==> src/rtl/sort_mem_slave.sv <==
// Word-addressed memory target for the sort engine's AR/R + AW/W/B bus.
// One read and one write in flight at a time, programmable response latency, backdoor preload/peek.
module sort_mem_slave #(
  parameter int ADDR_WDTH = 4,
  parameter int DATA_WDTH = 32,
  parameter int RESP_WDTH = 1,
  parameter int MEM_DEPTH = 16,
  parameter int READ_LAT  = 0,
  parameter int WRITE_LAT = 0
) (
  input  logic                 clk,
  input  logic                 rst,
  input  logic                 ar_valid,
  output logic                 ar_ready,
  input  logic [ADDR_WDTH-1:0] ar_address,
  output logic                 r_valid,
  input  logic                 r_ready,
  output logic [DATA_WDTH-1:0] r_data,
  output logic [RESP_WDTH-1:0] r_resp,
  input  logic                 aw_valid,
  output logic                 aw_ready,
  input  logic [ADDR_WDTH-1:0] aw_address,
  input  logic                 w_valid,
  output logic                 w_ready,
  input  logic [DATA_WDTH-1:0] w_data,
  output logic                 b_valid,
  input  logic                 b_ready,
  output logic [RESP_WDTH-1:0] b_resp,
  input  logic                 init_we,
  input  logic [ADDR_WDTH-1:0] init_addr,
  input  logic [DATA_WDTH-1:0] init_data,
  output logic [DATA_WDTH-1:0] peek_data,
  output logic [15:0]          wr_count
);

  localparam logic [RESP_WDTH-1:0] RESP_OKAY   = '0;
  localparam logic [RESP_WDTH-1:0] RESP_SLVERR = RESP_WDTH'(1);
  localparam logic [3:0]           RD_LAST     = 4'(READ_LAT - 1);
  localparam logic [3:0]           WR_LAST     = 4'(WRITE_LAT - 1);

  typedef enum logic [1:0] {R_IDLE, R_WAIT, R_RESP} r_state_e;
  typedef enum logic [1:0] {W_COLLECT, W_WAIT, W_RESP} w_state_e;

  logic [DATA_WDTH-1:0] mem_q [MEM_DEPTH];

  r_state_e             r_state_q, r_state_d;
  logic [ADDR_WDTH-1:0] r_addr_q, r_addr_d;
  logic [3:0]           r_cnt_q, r_cnt_d;
  logic                 r_valid_q, r_valid_d;
  logic [DATA_WDTH-1:0] r_data_q, r_data_d;
  logic [RESP_WDTH-1:0] r_resp_q, r_resp_d;

  w_state_e             w_state_q, w_state_d;
  logic                 aw_held_q, aw_held_d;
  logic                 w_held_q, w_held_d;
  logic [ADDR_WDTH-1:0] aw_addr_q, aw_addr_d;
  logic [DATA_WDTH-1:0] w_data_q, w_data_d;
  logic [3:0]           w_cnt_q, w_cnt_d;
  logic                 b_valid_q, b_valid_d;
  logic [RESP_WDTH-1:0] b_resp_q, b_resp_d;
  logic [15:0]          wr_count_q, wr_count_d;
  logic                 wr_commit;

  function automatic logic in_range(input logic [ADDR_WDTH-1:0] a);
    return int'(a) < MEM_DEPTH;
  endfunction

  // Read channel: the R_RESP cycle with r_valid_q low is the single mem sampling cycle.
  always_comb begin
    r_state_d = r_state_q;
    r_addr_d  = r_addr_q;
    r_cnt_d   = r_cnt_q;
    r_valid_d = r_valid_q;
    r_data_d  = r_data_q;
    r_resp_d  = r_resp_q;
    case (r_state_q)
      R_IDLE: begin
        if (ar_valid) begin
          r_addr_d = ar_address;
          r_cnt_d  = '0;
          if (READ_LAT == 0) r_state_d = R_RESP;
          else               r_state_d = R_WAIT;
        end
      end
      R_WAIT: begin
        if (r_cnt_q == RD_LAST) r_state_d = R_RESP;
        else                    r_cnt_d   = r_cnt_q + 4'd1;
      end
      R_RESP: begin
        if (!r_valid_q) begin
          r_valid_d = 1'b1;
          r_data_d  = in_range(r_addr_q) ? mem_q[r_addr_q] : '0;
          r_resp_d  = in_range(r_addr_q) ? RESP_OKAY : RESP_SLVERR;
        end else if (r_ready) begin
          r_valid_d = 1'b0;
          r_state_d = R_IDLE;
        end
      end
      default: r_state_d = R_IDLE;
    endcase
  end

  always_ff @(posedge clk) begin
    if (rst) begin
      r_state_q <= R_IDLE;
      r_cnt_q   <= '0;
      r_valid_q <= 1'b0;
      r_data_q  <= '0;
      r_resp_q  <= RESP_OKAY;
    end else begin
      r_state_q <= r_state_d;
      r_cnt_q   <= r_cnt_d;
      r_valid_q <= r_valid_d;
      r_data_q  <= r_data_d;
      r_resp_q  <= r_resp_d;
    end
    r_addr_q <= r_addr_d;
  end

  // Write channel: AW and W latch independently; the commit happens on entry to the response.
  always_comb begin
    w_state_d  = w_state_q;
    aw_held_d  = aw_held_q;
    w_held_d   = w_held_q;
    aw_addr_d  = aw_addr_q;
    w_data_d   = w_data_q;
    w_cnt_d    = w_cnt_q;
    b_valid_d  = b_valid_q;
    b_resp_d   = b_resp_q;
    wr_count_d = wr_count_q;
    wr_commit  = 1'b0;
    case (w_state_q)
      W_COLLECT: begin
        if (!aw_held_q && aw_valid) begin
          aw_held_d = 1'b1;
          aw_addr_d = aw_address;
        end
        if (!w_held_q && w_valid) begin
          w_held_d = 1'b1;
          w_data_d = w_data;
        end
        if ((aw_held_q || aw_valid) && (w_held_q || w_valid)) begin
          w_cnt_d = '0;
          if (WRITE_LAT == 0) w_state_d = W_RESP;
          else                w_state_d = W_WAIT;
        end
      end
      W_WAIT: begin
        if (w_cnt_q == WR_LAST) w_state_d = W_RESP;
        else                    w_cnt_d   = w_cnt_q + 4'd1;
      end
      W_RESP: begin
        if (!b_valid_q) begin
          wr_commit  = 1'b1;
          b_valid_d  = 1'b1;
          b_resp_d   = in_range(aw_addr_q) ? RESP_OKAY : RESP_SLVERR;
          wr_count_d = wr_count_q + 16'd1;
        end else if (b_ready) begin
          b_valid_d = 1'b0;
          aw_held_d = 1'b0;
          w_held_d  = 1'b0;
          w_state_d = W_COLLECT;
        end
      end
      default: w_state_d = W_COLLECT;
    endcase
  end

  always_ff @(posedge clk) begin
    if (rst) begin
      w_state_q  <= W_COLLECT;
      aw_held_q  <= 1'b0;
      w_held_q   <= 1'b0;
      w_cnt_q    <= '0;
      b_valid_q  <= 1'b0;
      b_resp_q   <= RESP_OKAY;
      wr_count_q <= '0;
    end else begin
      w_state_q  <= w_state_d;
      aw_held_q  <= aw_held_d;
      w_held_q   <= w_held_d;
      w_cnt_q    <= w_cnt_d;
      b_valid_q  <= b_valid_d;
      b_resp_q   <= b_resp_d;
      wr_count_q <= wr_count_d;
    end
    aw_addr_q <= aw_addr_d;
    w_data_q  <= w_data_d;
  end

  // The bus write is placed last so it overrides a same-address backdoor write on the same edge.
  always_ff @(posedge clk) begin
    if (init_we && in_range(init_addr)) mem_q[init_addr] <= init_data;
    if (wr_commit && !rst && in_range(aw_addr_q)) mem_q[aw_addr_q] <= w_data_q;
  end

  assign ar_ready  = !rst && (r_state_q == R_IDLE);
  assign r_valid   = !rst && r_valid_q;
  assign r_data    = r_data_q;
  assign r_resp    = r_resp_q;
  assign aw_ready  = !rst && (w_state_q == W_COLLECT) && !aw_held_q;
  assign w_ready   = !rst && (w_state_q == W_COLLECT) && !w_held_q;
  assign b_valid   = !rst && b_valid_q;
  assign b_resp    = b_resp_q;
  assign wr_count  = wr_count_q;
  assign peek_data = in_range(init_addr) ? mem_q[init_addr] : '0;

endmodule
==> config.mk <==
export PLATFORM = asap7
export DESIGN_NAME = sort_mem_slave
export DESIGN_NICKNAME = d
export VERILOG_FILES = /design/src/rtl/sort_mem_slave.sv
export SDC_FILE = /design/constraint.sdc
export NUM_CORES = 1
export LEC_CHECK = 0
export BUFFER_PORTS_ARGS = -buffer_cell BUFx4_ASAP7_75t_R
export CAP_MARGIN = 20
export CORE_MARGIN = 1
export CORE_UTILIZATION = 40
export CORNER = TC
export DETAILED_ROUTE_END_ITERATION = 16
export GPL_TIMING_DRIVEN = 0
export MAX_ROUTING_LAYER = M5
export SYNTH_ARGS = -nofsm -noshare
export SYNTH_HDL_FRONTEND = slang
export SYNTH_SLANG_ARGS = --single-unit
==> constraint.sdc <==
# times in ps, capacitances in fF
create_clock -name clk -period 325 [get_ports clk]
set_input_delay 48.75 -clock clk [delete_from_list [all_inputs] [get_ports clk]]
set_output_delay 48.75 -clock clk [all_outputs]
set_load 1 [all_outputs]
==> After elaboration in Yosys (flattened, before gate mapping) <==
Memories as Yosys holds them, arrays and structs flattened. A register that Yosys moved wholly into a read port is not among the register bits.
Cells that the tools add are included.
{ "totals": {"ff_bits": 72, "mem_bits_rw": 512, "input_bits": 84, "out_inout_bits": 87, "wordCells": 99, "n_memories": 1} }
{ "classes": {"addsub": 3, "eq_ne": 18, "n_mux": 32, "bitwise_logic": 2, "n_reduce_logical": 31} }
{ "mem_list": {"columns": ["memory", "depth", "width", "read_ports", "rd_clocked_by_memory_dff", "wr", "line", "text"], "rows": [
  ["mem_q", 16, 32, 2, 1, 2, "44", "logic [DATA_WDTH-1:0] mem_q [MEM_DEPTH];"]
]} }
{ "ops": {"columns": ["op", "count"], "rows": [
  ["2-bit inequality test, second input constant", 12],
  ["16-bit by 1-bit adder with 16-bit output, second input constant", 1],
  ["2-bit 2-to-1 mux", 8],
  ["4-bit 2-to-1 mux", 4],
  ["4-bit case mux with 2 select lines", 2],
  ["4-bit AND reduction", 4],
  ["1-bit 2-to-1 mux", 14],
  ["2-bit case mux with 3 select lines", 2],
  ["1-bit logical AND", 10],
  ["2-bit AND reduction", 5],
  ["4-bit by 1-bit adder with 4-bit output, second input constant", 2],
  ["4-bit equality test, second input constant", 2],
  ["3-bit AND reduction", 2],
  ["2-bit nonzero test", 3],
  ["2-bit by 1-bit equality test with 1-bit output, second input constant", 2],
  ["2-bit equality test, second input constant", 2],
  ["2-bit logical NOT", 2],
  ["1-bit case mux with 2 select lines", 2],
  ["1-bit logical NOT", 3],
  ["1-bit logical OR", 2],
  ["1-bit NOT", 2]
]} }

==> Logic depth before layout (Yosys ltp) <==
{ "logic_depth": {"depth_word": 5, "mapped_depth": 8, "mapped_depth_nobuf": 5} }

==> Least setup slack after synthesis <==
Ideal clock, no wire load.
{ "synth_path": {"path_type": "input to output", "startpoint": "in init_addr[1]", "endpoint": "out peek_data[15]", "arrival_ps": 252.3, "required_ps": 276.2, "path_slack_ps": 23.9, "cell_stages": 8, "path_buffers": 3, "cell_sequence": "BUFx3 -> BUFx3 -> BUFx2 -> NAND2x1 -> OA211x2 -> OR3x1 -> AND3x1 -> AO21x1"} }
{ "synth_between": {"elab_chain_len": 1} }
{ "synth_lines": {"columns": ["item", "line", "text"], "rows": [
  ["from (decl)", "30", "input logic [ADDR_WDTH-1:0] init_addr,"],
  ["memory 16 x 32 bit", null, null],
  ["to (decl)", "32", "output logic [DATA_WDTH-1:0] peek_data,"]
]} }
No other way between the ends.

==> Worst setup path in the final report <==
{ "layout_path": {"startpoint": "in init_addr[0]", "endpoint": "out peek_data[13]"} }
Same word-level chain as after synthesis.

==> results_dict.tcl <==
set metrics [dict create \
    setup_viol 32 \
    syn_area_per_cell_um2 0.120 \
    syn2layout_area_growth_pct 11.5 \
    ir_worst_vdd_v 0.00642 \
    finalMaxSlewViolations 0 \
    post-route-period-util_pct 116 \
    dpl.hpwl_um 15200 \
    port_buffers 133 \
    power.leakage_nw 535 \
    finalWirelength_um 18700 \
    clkTransAtPathRegs_ps 18 \
    cts_tree "done" \
    cts_buffers 36 \
    core_area_um2 1390 \
    clock_latency_ps 101 \
    ys_ff_latch 606 \
    dr.pass1.iters 6 \
    critPathLaunchType "input port" \
    min_path_cells 4 \
    vias 46900 \
    synthCells 4689 \
    antenna_left 0 \
    r2r_start "aw_addr_q[0]" \
    fin_crit_ps 377 \
    endpoint_kind "primary output" \
    synth_cell_types 32 \
    cts_htree_levels 2 \
    crit_chain "BUFx3 -> BUFx3 -> BUFx2 -> OA211x2 -> OR3x1 -> AND3x1 -> AO21x2 -> BUFx6f" \
    rrSetupSlack_ps 0.9 \
    num_antenna_cells 0 \
    max-cap-violations 0 \
    tightest_slew_ps 108 \
    grt_overflow_total 0 \
    grt_max_degree 24 \
    clockRootBuffer "BUFx8" \
    outcome "finished, violations left" \
    wl_per_cell_um 3.43 \
    ys_seq_area_share_pct 31.5 \
    crit_top_cell "BUFx3" \
    fmax_ghz 2.65 \
    cp_max_fo 10 \
    slew_headroom_pct 66.3 \
    place_congestion 0.760 \
    drt-initial-drc-count 1275 \
    synthArstFlopShare_pct 0 \
    layout-drive-gt1-share_pct 38.9 \
    yosysWarnings 1 \
    drcViolationCount 0 \
    grt_use_total_pct 17.9 \
    grt_pass1_wl_um 25900 \
    rsz0062_at_grt "yes" \
    crit_buf_inv 4 \
    cp.required_ps 276 \
    cp_top_family "buffers and inverters" \
    grt_pass1_vias 40500 \
    mostFrequentLayoutCells "875 x NAND2x1, 800 x OA211x2, 606 x DFFHQNx1" \
    initial_utilization_pct 40.3 \
    arrival_ps 328 \
    viasPerCell 8.59 \
    reg2reg_to "mem_q[9][29]" \
    finClkSkew_ps 11.0 \
    die_w_um 39.5 \
    slowest_delay_ps 45 \
    die_area_um2 1560 \
    die_y_um 39.5 \
    worst_slack_ps -51.7 \
    wirelength_m2_um 7100 \
    num_rows 138 \
    ios 171 \
    reg2reg_depth 6 \
    setup_tns_ps -1411 \
    pre_cts_ws_ps -94.6 \
    path_class "in2out" \
    clockBufferDepth 3 \
    nets 5166 \
    synth_ff_type "DFFHQNx1" \
    dr_wl_m4_um 1860 \
    critical_path.slowest_cell "OA211x2" \
    min_to "w_data_q[18]" \
    dr_wl_m3_um 9160 \
    hold_start "w_data[18]" \
    violations "negative setup slack" \
    synth_area_um2 561 \
    layout_commonest_cell "NAND2x1" \
    hold_violations 0 \
    hold_class "in2reg" \
    clkSinkCount 606 \
    p_per_area_nw_per_um2 17000 \
]
==> metrics by stage <==
stage / cell area [um2] / total power, W / utilization, % / hold WS [ps] / std cells
floorplan: 561 / 0.00780 / - / 56.9 / 4690
global placement: 585 / 0.00842 / 42.0 / 63.4 / 5169
detailed placement: 585 / 0.00846 / 42.0 / 63.5 / 5169
CTS: 622 / 0.0105 / 44.6 / 0.484 / 5433
global route: 626 / 0.0109 / 44.9 / 1.88 / 5454
finish: 626 / 0.0107 / 44.9 / 9.85 / 5454
==> Yosys cell counts (5+ instances only) <==
library cell / count / area share (%)
NAND2x1: 876 / 14
OA211x2: 800 / 17
DFFHQNx1: 606 / 31
AOI21x1: 516 / 11
BUFx2: 441 / 5.7
AO21x1: 369 / 5.8
INVx1: 288 / 2.2
NOR2x1: 245 / 3.8
BUFx3: 113 / 1.8
OR3x1: 68 / 1.1
OA21x2: 64 / 1.2
AND3x1: 58 / 0.90
OR2x2: 47 / 0.73
OR4x1: 36 / 0.65
OAI21x1: 34 / 0.71
AO222x2: 32 / 1.0
AO32x1: 32 / 0.67
AND2x2: 21 / 0.33
XNOR2x2: 7 / 0.20
AND4x1: 5 / 0.091
BUFx4f: 5 / 0.10
INVx2: 5 / 0.052
OR5x1: 5 / 0.10
==> worst register-to-register path, stage delays in order (launching register included) <==
cell      delay, ps
DFFHQNx1         50
BUFx2            36
INVx1            39
NAND2x1          50
NOR2x1           52
BUFx2            55
AOI21x1          24
==> worst max-delay path by stage <==
| stage | end | slack (ps) | depth (start not counted) | from |
|---|---|---|---|---|
| after global placement | peek_data[30] | -92 | 9 | init_addr[0] |
| after global routing | peek_data[0] | -57 | 6 | mem_q[3][0] |
| after CTS | peek_data[0] | -53 | 6 | mem_q[3][0] |
| final | peek_data[13] | -52 | 8 | init_addr[0] |
| after floorplan | peek_data[15] | 24 | 8 | init_addr[1] |
| after detailed placement | peek_data[30] | -95 | 9 | init_addr[0] |
==> per-layer routing <==
metal	GRT usage [%]	vias to the layer above	share of wire (%)
M1	-	17100	-
M2	31.8	26400	38
M3	29.0	3036	49
M4	3.31	317	10
M5	2.60	0	3.0
M6	-	0	0
M7	-	-	0
==> sequential cells by signal, indices dropped and copies added (netlist names) <==
name / count
wr_count: 16
w_state_q: 1
r_valid_q: 1
w_held_q: 1
w_data_q: 32
b_valid_q: 1
aw_held_q: 1
mem_q: 512
r_addr_q: 4
r_data: 32
aw_addr_q: 4
r_state_q: 1
==> final cells by class <==
class | count | area, um2
inverters | 294 | 13.0
well taps | 346 | 10.1
fillers | 7334 | 769
clock inverters | 7 | 0.831
repair buffers | 354 | 33.1
clock buffers | 57 | 15.1
multi-input cells | 3227 | 329
tie cells | 2 | 0.0875
plain buffers | 561 | 47.3
flip-flops and latches | 606 | 177
==> kinds of logic (layout without fill, tap and decap cells) <==
family | Yosys count | count (layout) | share of synthesized area [%]
AOI/OAI and AO/OA | 1848 | 1848 | 36.7
and+or+nand+nor | 1371 | 1371 | 21.7
other | 1 | 2 | 0.00779
buffers and inverters | 855 | 1273 | 9.95
xor gates and xnor gates | 8 | 8 | 0.231
DFF | 606 | 606 | 31.5
==> where the power goes <==
part	switching [W]	internal [W]	leakage (nW)
clock	0.000851	0.000982	24.0
combinational	0.00215	0.00231	372
sequential	0.000661	0.00370	139
total	0.00366	0.00700	535
==> what timing repair did <==
item	4_1_cts	5_1_grt
endpoints found under the setup margin	181	190
hold buffers	85	2
setup buffers	113	20
gates resized for setup	183	50
hold endpoints to repair	52	2
gates cloned	2	0
pin swaps	89	48
No activity file was read; power rests on OpenSTA's default activity.
